File: src/rtl/sample_serializer.sv
// Serial DAC transmitter: buffers one signed sample and shifts it MSB-first over cs_n/sclk/mosi.
// Define SERIALIZER_OFFSET_BINARY_EN to send offset-binary codes (sample MSB inverted).
module sample_serializer #(
  parameter int N_FRAC  = 7,
  parameter int CLK_DIV = 2
) (
  input  logic            clk_i,
  input  logic            rst_i,
  input  logic [N_FRAC:0] data_i,
  input  logic            data_valid_strobe_i,
  output logic            cs_n_o,
  output logic            sclk_o,
  output logic            mosi_o,
  output logic            busy_o,
  output logic            overflow_o
);

  localparam int W     = N_FRAC + 1;
  localparam int DIV_W = $clog2(CLK_DIV + 1);
  localparam int CNT_W = $clog2(W + 1);
  localparam logic [DIV_W-1:0] DIV_LAST = DIV_W'(CLK_DIV - 1);
  localparam logic [CNT_W-1:0] CNT_FULL = CNT_W'(W);
  localparam logic [CNT_W-1:0] CNT_ONE  = CNT_W'(1);

  typedef enum logic [1:0] {
    IDLE,
    SHIFT,
    GAP
  } state_t;

  state_t           state_q, state_d;
  logic [W-1:0]     hold_q, hold_d;
  logic             hold_valid_q, hold_valid_d;
  logic [W-1:0]     shreg_q, shreg_d, shifted, load_word;
  logic [CNT_W-1:0] bit_cnt_q, bit_cnt_d;
  logic [DIV_W-1:0] div_q, div_d;
  logic             cs_n_d, sclk_d, mosi_d, busy_d, overflow_d;
  logic             consume;

  always_comb begin
`ifdef SERIALIZER_OFFSET_BINARY_EN
    load_word = {~hold_q[W-1], hold_q[W-2:0]};
`else
    load_word = hold_q;
`endif
  end

  assign shifted = shreg_q << 1;

  always_comb begin
    state_d      = state_q;
    hold_d       = hold_q;
    hold_valid_d = hold_valid_q;
    shreg_d      = shreg_q;
    bit_cnt_d    = bit_cnt_q;
    div_d        = div_q;
    cs_n_d       = cs_n_o;
    sclk_d       = sclk_o;
    mosi_d       = mosi_o;
    consume      = 1'b0;

    case (state_q)
      IDLE: begin
        cs_n_d = 1'b1;
        sclk_d = 1'b0;
        if (hold_valid_q) begin
          consume   = 1'b1;
          shreg_d   = load_word;
          cs_n_d    = 1'b0;
          mosi_d    = load_word[W-1];
          bit_cnt_d = CNT_FULL;
          div_d     = '0;
          state_d   = SHIFT;
        end
      end
      SHIFT: begin
        // The divider paces each sclk phase; a bit ends when the high phase expires.
        if (div_q == DIV_LAST) begin
          div_d = '0;
          if (!sclk_o) begin
            sclk_d = 1'b1;
          end else begin
            sclk_d    = 1'b0;
            bit_cnt_d = bit_cnt_q - CNT_ONE;
            if (bit_cnt_q > CNT_ONE) begin
              shreg_d = shifted;
              mosi_d  = shifted[W-1];
            end else begin
              cs_n_d  = 1'b1;
              mosi_d  = 1'b0;
              state_d = GAP;
            end
          end
        end else begin
          div_d = div_q + 1'b1;
        end
      end
      GAP: begin
        if (div_q == DIV_LAST) begin
          div_d   = '0;
          state_d = IDLE;
        end else begin
          div_d = div_q + 1'b1;
        end
      end
      default: state_d = IDLE;
    endcase

    // A strobe during the transfer cycle refills the hold, so it stays valid.
    if (data_valid_strobe_i) begin
      hold_d       = data_i;
      hold_valid_d = 1'b1;
    end else if (consume) begin
      hold_valid_d = 1'b0;
    end

    overflow_d = data_valid_strobe_i && hold_valid_q && !consume;
    busy_d     = (state_d != IDLE) || hold_valid_d;
  end

  always_ff @(posedge clk_i) begin
    if (!rst_i) begin
      state_q      <= IDLE;
      hold_q       <= '0;
      hold_valid_q <= 1'b0;
      shreg_q      <= '0;
      bit_cnt_q    <= '0;
      div_q        <= '0;
      cs_n_o       <= 1'b1;
      sclk_o       <= 1'b0;
      mosi_o       <= 1'b0;
      busy_o       <= 1'b0;
      overflow_o   <= 1'b0;
    end else begin
      state_q      <= state_d;
      hold_q       <= hold_d;
      hold_valid_q <= hold_valid_d;
      shreg_q      <= shreg_d;
      bit_cnt_q    <= bit_cnt_d;
      div_q        <= div_d;
      cs_n_o       <= cs_n_d;
      sclk_o       <= sclk_d;
      mosi_o       <= mosi_d;
      busy_o       <= busy_d;
      overflow_o   <= overflow_d;
    end
  end

endmodule

File: config.mk
export PLATFORM = asap7
export DESIGN_NAME = sample_serializer
export DESIGN_NICKNAME = d
export VERILOG_FILES = /design/src/rtl/sample_serializer.sv
export SDC_FILE = /design/constraint.sdc
export NUM_CORES = 1
export LEC_CHECK = 0
export ABC_CLOCK_PERIOD_IN_PS = 220
export BUFFER_PORTS_ARGS = -buffer_cell BUFx2_ASAP7_75t_R
export CELL_PAD_IN_SITES_DETAIL_PLACEMENT = 1
export CELL_PAD_IN_SITES_GLOBAL_PLACEMENT = 1
export CORE_MARGIN = 1
export CORE_UTILIZATION = 35
export CORNER = BC
export DETAILED_ROUTE_END_ITERATION = 10
export HOLD_SLACK_MARGIN = 6.0
export PLACE_DENSITY = 0.72
export SYNTH_ARGS = -nofsm -noshare
export SYNTH_HDL_FRONTEND = slang
export SYNTH_SLANG_ARGS = --single-unit
File: constraint.sdc
# times in ps, capacitances in fF
create_clock -name clk_i -period 220 [get_ports clk_i]
set_input_delay 11 -clock clk_i [delete_from_list [all_inputs] [get_ports clk_i]]
set_output_delay 11 -clock clk_i [all_outputs]
set_load 3 [all_outputs]
==> results of run 1 <==
sequential cells by signal (all words and copies together), names as in the netlist:
register      flops
div_q             2
cs_n_o            1
overflow_o        1
hold_valid_q      1
mosi_o            1
sclk_o            1
state_q           2
busy_o            1
bit_cnt_q         4
shreg_q           7
hold_q            8
Yosys cell counts:
| cell | instances |
|---|---|
| BUFx2 | 9 |
| OAI21x1 | 1 |
| AND5x1 | 1 |
| OR3x1 | 8 |
| OA21x2 | 10 |
| INVx2 | 1 |
| XNOR2x2 | 1 |
| OR4x1 | 3 |
| AND4x1 | 10 |
| AOI211x1 | 8 |
| INVx1 | 11 |
| AO221x1 | 1 |
| INVx3 | 1 |
| AO21x1 | 10 |
| DFFHQNx1 | 29 |
| NOR2x1 | 2 |
| NAND2x2 | 2 |
| NAND3x1 | 1 |
| AND2x2 | 8 |
| AND3x1 | 6 |
| AO31x2 | 1 |
| BUFx6f | 3 |
| NAND2x1 | 11 |
| OA211x2 | 11 |
| OR2x2 | 1 |
| BUFx12f | 1 |
| AOI21x1 | 3 |
| AO32x1 | 1 |
logic make-up after synthesis:
logic type | count (synthesis)
AO/OA/AOI/OAI | 46
buffers and inverters | 26
AND/OR/NAND/NOR | 53
XOR/XNOR | 1
flip-flops | 29
area by class of cell:
type                            count  share of cell area
Clock buffer                        7             0.03625
Multi-Input combinational cell    100              0.4241
Inverter                           13             0.02417
Timing Repair Buffer               39              0.1145
Clock inverter                      1            0.002877
Tap cell                           56             0.06444
Sequential cell                    29              0.3337
metal layers:
layer	vias to the layer above	global-route usage	part of all wire
M1	618	-	-
M2	817	0.1247	0.43
M6	0	0	0
M3	52	0.1140	0.49
M4	13	0.02178	0.047
M7	-	0	0
M5	0	0.02096	0.028
worst max-delay path, cell delays in order, from the launching register on:
cell	delay (ps)
DFFHQNx1	61
INVx3	14
AO32x1	20
BUFx3	27
AND3x1	22
OA211x2	19
power breakdown:
part / switching (mW) / internal (mW) / leakage (nW)
combinational: 0.0399 / 0.0426 / 9.54
clock: 0.0764 / 0.104 / 0.810
sequential: 0.0121 / 0.213 / 4.66
worst max path at each step:
stage	from	to	slack, ps
after floorplan	state_q[0]	mosi_o	64
after global placement	state_q[1]	state_q[1]	48
after detailed placement	state_q[1]	busy_o	45
after CTS	state_q[1]	busy_o	48
after global routing	div_q[0]	shreg_q[2]	39
final	div_q[0]	bit_cnt_q[1]	46
==> metrics.txt, run 1 <==
layout cell share with drive strength beyond 1=0.4392; Multi-input gate area=10.75 sq um; Die Footprint=95.59 sq um; area of the core=58.38 sq um; Area Overhead vs Synth=19.70%; number of global-route vias before repair=1,484; Hold Fails Final Rpt=0; RSZ-0062 raised after global routing=no; setup slack, reg-to-reg=46 ps; Routed WL per cell=1.735 um; placed inst area=22.89 sq um; CTS clock-pin slew for the worst setup and hold paths=23 ps; Worst-Skew Late Latency=38 ps; die height=9.777 um; ANT cells=0; CTS tree=built; root buf cell=BUFx2; starting DRC count in detailed routing=28; Inst Count DP=217; M3 wire length=208 um; post-synthesis cell count=155; first-pass GRT wire length=705 um; Synth area leader=DFFHQNx1; PwrDens=19,260 nW/um^2; minimum clock period=174.2 ps; main combinational cell family by area after synthesis=compound AO/OA/AOI/OAI gates; worst slack at placement=45.40 ps; slew margin rel.=0.7078; worst slew pin tran=93.49 ps; Mapped Area=21.17 sq um; Filler cells=387; Max Freq=5742 MHz; Vias=1,500; port buffer count=15; Layout Nets=199; average size of a mapped cell=0.1366 sq um; type of the tightest min-delay check=in2reg; max cap viols=0; worst hold slack=8.902 ps; Compound-Gate Fraction of Synth Area=0.2617; Routed M4 length=20 um; Final Util=0.4341; fin crit share=0.7916; Yosys cell types=28; Total GRT Usage=0.05779; worst setup margin=45.84 ps; Crit Path Max Fanout=17; total power of the final layout=488.0 uW; Clock Skew=3.279 ps; htree depth=2; std cell rows=28; syn nets=166; pin count of the biggest net entering global routing=22; design area=25.34 sq um; GPL Wtd Cong=0.4944; 1st-pass router iterations=4; XOR/XNOR Fraction of Synth Area=0.007576; maximum root-to-sink buffer count=2; top cells by area, synth=DFFHQNx1 (40%), AOI211x1 (6.6%), OA211x2 (6.1%); Starting Density=0.3626; CP Class=reg2reg; critical path arrival=204 ps; commonest non-fill, non-tap cells in the layout=BUFx2 (40), DFFHQNx1 (29), INVx1 (11), NAND2x1 (11), OA211x2 (11); DRT antenna net count=0; Non-Filler Instances=245; Die Wd=9.777 um; Post-CTS Resized=0; drt via density=6.122; Storage cell area=8.456 sq um; adder-cell share of the synthesized area=0; total routed wirelength=425 um; worst reg2reg path startpoint=div_q[0]; Synth top area share=0.3994; reg2reg end=bit_cnt_q[1]; length in cells of the worst reg-to-reg path=5; YS warnings=1; drc violations=0; I/O pin count=16; leading cell type in the layout, fill and taps excluded=BUFx2; Peak VDD IR=4013 uV; Worst setup SP type=register; area share of and/or/nand/nor cells after synthesis=0.2383; WP data required=250 ps; worst hold stages=3; hold wc startpoint=rst_i; CTS buffer count=5; post-CTS setup buffer count=0; Seq cells post-synth=29; setup TNS=0 ps; DP Wirelength=297.1 um; max-slew violations=0; P_leak=15.02 nW; Final setup viols=0; CTS Hold Bufs=20; CP Capture Type=register; M2 wire length=183 um; WHS Endpoint=cs_n_o; sequential-to-total area share from yosys stat=0.3994; status=completed; Remaining Overflow, GRT=0; total clock sinks=29
(Power assumes the default switching activity.)
==> inputs of run 2 (changes only) <==
ABC_AREA = 1   (was not set)
ABC_CLOCK_PERIOD_IN_PS = 144   (was 220)
PLACE_DENSITY = 0.74   (was 0.72)
clock period = 144 ps   (was 220 ps; I/O delays follow)
==> run 2 against run 1 <==
Compared with the run above: clock-buffer cell count is 1 higher; the run now ends with negative setup slack unresolved; clock skew up 0.66 ps; via count increased by 12%; total power rose by 47%; core utilization increased by 4.1 points; worst hold slack improved by 2.7 ps; register-to-register slack got worse by 60 ps; die area grew 8.4%; global-route usage grew 0.21 points.
==> metrics.txt, run 2 <==
Clock Skew=3.939 ps (was 3.279 ps); type of the tightest min-delay check=in2reg (unchanged); drc violations=0 (unchanged); ys flop type=DFFHQNx1 (unchanged); DRT antenna net count=0 (unchanged); critical path arrival=185 ps (was 204 ps); CTS tree=built (unchanged); reg2reg end=shreg_q[1] (was bit_cnt_q[1]); die height=10.18 um (was 9.777 um); Multi-input gate area=12.71 sq um (was 10.75 sq um); post-synthesis cell count=187 (was 155); number of global-route vias before repair=1,726 (was 1,484); minimum clock period=158.1 ps (was 174.2 ps); status=complete, but fails checks (was completed); CP Class=reg2reg (unchanged); Largest regs=hold_q x8, shreg_q x7, bit_cnt_q x4 (unchanged); syn nets=198 (was 166); ANT cells=0 (unchanged); Seq cells post-synth=29 (unchanged); Layout Nets=270 (was 199); CTS clock-pin slew for the worst setup and hold paths=23 ps (about the same); Vias=1,674 (was 1,500); Worst-Skew Late Latency=37 ps (was 38 ps); Total GRT Usage=0.05992 (was 0.05779); Max Freq=6325 MHz (was 5742 MHz); drt via density=5.231 (was 6.122); Worst setup SP type=register (unchanged); Non-Filler Instances=320 (was 245); Hold Fails Final Rpt=0 (unchanged); Final setup viols=16 (was 0); worst slack at placement=-15.24 ps (was 45.40 ps); pin count of the biggest net entering global routing=15 (was 22); DP Wirelength=312.1 um (was 297.1 um); PwrDens=22,820 nW/um^2 (was 19,260 nW/um^2); Mapped Area=23.43 sq um (was 21.17 sq um); commonest non-fill, non-tap cells in the layout=BUFx2 (49), INVx1 (32), NAND2x1 (31) (was BUFx2 (40), DFFHQNx1 (29), INVx1 (11), NAND2x1 (11), OA211x2 (11)); Filler cells=464 (was 387); max FFs per register=8 (unchanged); Async S/R FF share, synth=0 (unchanged); synth cell count leaders=NAND2x1 (33), INVx1 (32), DFFHQNx1 (29) (was DFFHQNx1 (29), INVx1 (11), NAND2x1 (11), OA211x2 (11)); root buf cell=BUFx2 (unchanged); Yosys cell types=26 (was 28); CTS buffer count=5 (unchanged); maximum root-to-sink buffer count=2 (unchanged); Storage cell area=8.486 sq um (was 8.456 sq um); average size of a mapped cell=0.1253 sq um (was 0.1366 sq um); GPL Wtd Cong=0.5181 (was 0.4944); P_leak=20.37 nW (was 15.02 nW); layout cell share with drive strength beyond 1=0.4423 (was 0.4392); worst setup margin=-14.11 ps (was 45.84 ps); Crit. Startpoint=state_q[1] (was div_q[0]); Synth area leader=DFFHQNx1 (unchanged); Final Util=0.4753 (was 0.4341); Critical Path End=shreg_q[1] (was bit_cnt_q[1]); max cap viols=0 (unchanged); WP data required=171 ps (was 250 ps); slew margin rel.=0.8374 (was 0.7078); sequential-to-total area share from yosys stat=0.3609 (was 0.3994); Die Wd=10.18 um (was 9.777 um); total power of the final layout=716.2 uW (was 488.0 uW); total clock sinks=29 (unchanged); Die Footprint=103.7 sq um (was 95.59 sq um); port buffer count=15 (unchanged); most flop-heavy register=hold_q (unchanged); total routed wirelength=445 um (was 425 um); Inst Count DP=283 (was 217); htree depth=2 (unchanged); setup slack, reg-to-reg=-14 ps (was 46 ps); starting DRC count in detailed routing=12 (was 28); max-slew violations=0 (unchanged); worst slew pin tran=52.03 ps (was 93.49 ps); Synth top area share=0.3609 (was 0.3994); Area Overhead vs Synth=33.98% (was 19.70%); top cells by area, synth=DFFHQNx1 (36%), NAND2x1 (12%), AOI21x1 (9.0%) (was DFFHQNx1 (40%), AOI211x1 (6.6%), OA211x2 (6.1%)); failing checks=negative setup slack; first-pass GRT wire length=770 um (was 705 um); Remaining Overflow, GRT=0 (unchanged); leading cell type in the layout, fill and taps excluded=BUFx2 (unchanged); worst reg2reg path startpoint=state_q[1] (was div_q[0]); Routed WL per cell=1.391 um (was 1.735 um); Peak VDD IR=5209 uV (was 4013 uV); length in cells of the worst reg-to-reg path=7 (was 5); most frequent cell after synthesis=NAND2x1 (was DFFHQNx1); CP Capture Type=register (unchanged); fin crit share=1.098 (was 0.7916); Starting Density=0.3547 (was 0.3626); 1st-pass router iterations=3 (was 4); RSZ-0062 raised after global routing=yes (was no); std cell rows=30 (was 28); area of the core=66.05 sq um (was 58.38 sq um); I/O pin count=16 (unchanged); Crit Path Max Fanout=6 (was 17); worst hold slack=11.61 ps (was 8.902 ps); YS warnings=1 (unchanged)
[run 2: changes by cell type in the layout (fill, tap and decap cells not counted), moves of 8 or more]
cell     delta
AOI21x1    +15
NAND2x1    +20
AND4x1     -10
OA211x2    -10
OAI21x1    +11
OR3x1       -8
INVx1      +21
BUFx3      +20
NAND3x1     +8
BUFx2       +9
[run 2: final cells by class]
class / count / area share
flip-flops and latches: 29 / 0.2703
inverters: 35 / 0.05202
clock buffers: 8 / 0.01997
multi-input cells: 115 / 0.4050
repair buffers: 73 / 0.1969
well taps: 60 / 0.05574
[run 2: where the power goes]
| group | internal, mW | switching (mW) | leakage [nW] | total [mW] |
|---|---|---|---|---|
| registers | 0.322 | 0.00990 | 4.77 | 0.332 |
| clock network | 0.0808 | 0.107 | 0.391 | 0.188 |
| logic | 0.0932 | 0.103 | 15.2 | 0.196 |
| total | 0.496 | 0.220 | 20.4 | 0.716 |
[run 2: metrics by stage]
| stage | TNS [ps] | area [sq um] |
|---|---|---|
| final | -172.0 | 31.39 |
| after CTS | -152.3 | 31.33 |
| after detailed placement | -204.8 | 28.49 |
| after global routing | -260.8 | 31.39 |
| after global placement | -185.0 | 28.49 |
| after floorplan | -184.1 | 23.58 |
[run 2: routing by layer]
| layer | global-route usage | vias to the layer above | wire, um |
|---|---|---|---|
| M2 | 0.1277 | 888 | 179 |
| M4 | 0.01855 | 13 | 23 |
| M3 | 0.1282 | 41 | 231 |
| M7 | 0 | - | 0 |
| M1 | - | 732 | - |
| M6 | 0 | 0 | 0 |
| M5 | 0.01511 | 0 | 10 |
[run 2: kinds of logic (layout without fill, tap and decap cells)]
| group | after synthesis | count (layout) | share of synthesized area |
|---|---|---|---|
| and+or+nand+nor | 59 | 59 | 0.2645 |
| AOI/OAI and AO/OA | 54 | 54 | 0.2570 |
| buffers and inverters | 43 | 116 | 0.1039 |
| DFF | 29 | 29 | 0.3609 |
| xor gates and xnor gates | 2 | 2 | 0.01369 |
[run 2: timing repair]
action                                  in CTS  in global routing
endpoints found under the hold margin       14                  0
hold buffers                                27                  0
setup buffers                                2                  0
gates resized for setup                      2                  1
pin swaps                                    6                  8
endpoints found under the setup margin      17                 17
[run 2: worst min path at each step]
stage                        start         end  slack (ps)  cells past startpoint
6_report       data_valid_strobe_i  overflow_o          12                      4
5_1_grt                  data_i[5]   hold_q[5]          11                      4
4_1_cts                  data_i[5]   hold_q[5]          10                      4
3_5_place_dp             data_i[0]   hold_q[0]          24                      2
3_3_place_gp             data_i[0]   hold_q[0]          24                      2
2_1_floorplan            data_i[0]   hold_q[0]          12                      1
[run 2: critical path, cell delays in order, from the launching register on]
cell and delay [ps]:
DFFHQNx2 53, BUFx6f 19, INVx4 6, NOR2x2 13, AOI21x1 17, BUFx3 21
OAI21x1 9, AOI21x1 8
==> inputs of run 3 (changes only) <==
BUFFER_PORTS_ARGS = -buffer_cell BUFx4_ASAP7_75t_R   (was -buffer_cell BUFx2_ASAP7_75t_R)
SLEW_MARGIN = 20   (was not set)
==> run 3 against run 2 <==
Compared with the run above: the flow still finishes with violations (negative setup slack); clock-buffer cell count down 1; via count rose by 4.2%; critical path depth is the same; die area unchanged; worst setup slack improved by 3.3 ps; sequential share of layout area fell by 0.99 points; wire length rose by 8.3%; clock power barely moved; worst hold slack lost 3.9 ps; non-clock buffer count increased by 6; critical endpoint is now shreg_q[0]; largest cell class unchanged.
==> metrics.txt, run 3 (synthesis results as in run 2) <==
Area Overhead vs Synth=38.83% (was 33.98%); failing checks=negative setup slack (unchanged); port buffer count=15 (unchanged); Inst Count DP=287 (was 283); Total GRT Usage=0.06391 (was 0.05992); total clock sinks=29 (unchanged); CP Class=reg2reg (unchanged); slew margin rel.=0.8306 (was 0.8374); I/O pin count=16 (unchanged); most flop-heavy register=hold_q (unchanged); DP Wirelength=338 um (was 312.1 um); Layout Nets=276 (was 270); Clock Skew=2.729 ps (was 3.939 ps); minimum clock period=154.8 ps (was 158.1 ps); CTS tree=built (unchanged); design area=32.53 sq um (was 31.39 sq um); RSZ-0062 raised after global routing=yes (unchanged); first-pass GRT wire length=808 um (was 770 um); number of global-route vias before repair=1,798 (was 1,726); Largest regs=hold_q x8, shreg_q x7, bit_cnt_q x4 (unchanged); critical path arrival=183 ps (was 185 ps); GPL Wtd Cong=0.5123 (was 0.5181); max cap viols=0 (unchanged); die height=10.18 um (unchanged); Final Util=0.4925 (was 0.4753); type of the tightest min-delay check=in2reg (unchanged); Crit Path Max Fanout=9 (was 6); htree depth=2 (unchanged); PwrDens=22,550 nW/um^2 (was 22,820 nW/um^2); area of the core=66.05 sq um (unchanged); max FFs per register=8 (unchanged); total power of the final layout=733.6 uW (was 716.2 uW); Starting Density=0.3547 (unchanged); P_leak=21.72 nW (was 20.37 nW); max-slew violations=0 (unchanged); Die Footprint=103.7 sq um (unchanged); Non-Filler Instances=326 (was 320); Peak VDD IR=4110 uV (was 5209 uV); drc violations=0 (unchanged); starting DRC count in detailed routing=31 (was 12); M2 wire length=189 um (was 179 um); root buf cell=BUFx2 (unchanged); WP data required=172 ps (was 171 ps); worst slew pin tran=54.22 ps (was 52.03 ps); fin crit share=1.075 (was 1.098); Die Wd=10.18 um (unchanged); Remaining Overflow, GRT=0 (unchanged); 1st-pass router iterations=2 (was 3); Max Freq=6458 MHz (was 6325 MHz); Routed M4 length=20 um (was 23 um); CTS clock-pin slew for the worst setup and hold paths=21 ps (was 23 ps); drt via density=5.353 (was 5.231); Hold Fails Final Rpt=0 (unchanged); status=complete, but fails checks (unchanged); maximum root-to-sink buffer count=2 (unchanged); layout cell share with drive strength beyond 1=0.4624 (was 0.4423); CTS buffer count=5 (unchanged); Worst setup SP type=register (unchanged); M3 wire length=259 um (was 231 um); Filler cells=462 (was 464); ANT cells=0 (unchanged); worst setup margin=-10.84 ps (was -14.11 ps); DRT antenna net count=0 (unchanged); pin count of the biggest net entering global routing=12 (was 15); Worst-Skew Late Latency=37 ps (about the same); Final setup viols=15 (was 16); std cell rows=30 (unchanged); total routed wirelength=482 um (was 445 um); commonest non-fill, non-tap cells in the layout=BUFx2 (34), INVx1 (32), NAND2x1 (29) (was BUFx2 (49), INVx1 (32), NAND2x1 (31)); placed inst area=29.34 sq um (was 28.49 sq um); Vias=1,745 (was 1,674); Routed WL per cell=1.479 um (was 1.391 um); setup slack, reg-to-reg=-11 ps (was -14 ps); CP Capture Type=register (unchanged); leading cell type in the layout, fill and taps excluded=BUFx2 (unchanged)
-- run 3: cell types whose count changed in the layout (fill, tap and decap cells not counted), moves of 2 or more --
cell	delta
BUFx2	-15
BUFx3	+4
BUFx4	+15
INVx3	+2
NAND2x1	-2
NAND2x2	+2
-- run 3: area by class of cell --
| cell class | count | area [sq um] | area share |
|---|---|---|---|
| clock buffers | 7 | 0.5540 | 0.01703 |
| flip-flops and latches | 29 | 8.471 | 0.2604 |
| multi-input cells | 115 | 12.85 | 0.3949 |
| well taps | 60 | 1.750 | 0.05379 |
| inverters | 35 | 1.648 | 0.05065 |
| clock inverters | 1 | 0.07290 | 0.002241 |
| repair buffers | 79 | 7.188 | 0.2210 |
-- run 3: layer usage --
layer / global-route usage / up-vias / part of all wire
M7: 0 / - / 0
M6: 0 / 0 / 0
M1: - / 744 / -
M5: 0.02015 / 0 / 0.027
M2: 0.1283 / 940 / 0.39
M4: 0.01694 / 13 / 0.041
M3: 0.1427 / 48 / 0.54
-- run 3: report_power, final --
| part | switching (mW) | internal [mW] | total [mW] |
|---|---|---|---|
| Sequential | 0.0102 | 0.322 | 0.332 |
| Clock | 0.112 | 0.0758 | 0.188 |
| Combinational | 0.107 | 0.106 | 0.213 |
-- run 3: worst paths after layout --
kind / start / to / cells after the start
hold / removal: rst_i / mosi_o / 4
setup / recovery: state_q[1] / shreg_q[0] / 7
setup reg to reg: state_q[1] / shreg_q[0] / 7
hold reg to reg: mosi_o / mosi_o / 1
-- run 3: worst max-delay path, stage by stage, from the launching register on --
cell      delay [ps]
DFFHQNx1          50
BUFx6f            21
INVx4              6
NOR2x2            13
AOI21x1           15
BUFx6f            19
OAI21x1           10
AOI21x1           10
-- run 3: repair_timing --
action	CTS	global route
setup buffers	1	2
pin swaps	12	3
hold endpoints to repair	11	0
hold buffers	28	0
endpoints found under the setup margin	17	18
gates resized for setup	3	3
-- run 3: per-stage QoR --
| stage | setup WS [ps] | setup TNS, ps | hold slack [ps] |
|---|---|---|---|
| after floorplan | -15.84 | -184.1 | 12.32 |
| after global placement | -10.06 | -119.9 | 29.46 |
| after detailed placement | -11.27 | -139.2 | 29.73 |
| after CTS | -10.60 | -120.4 | 6.094 |
| after global routing | -15.11 | -194.0 | 7.418 |
| final | -10.84 | -120.0 | 7.744 |
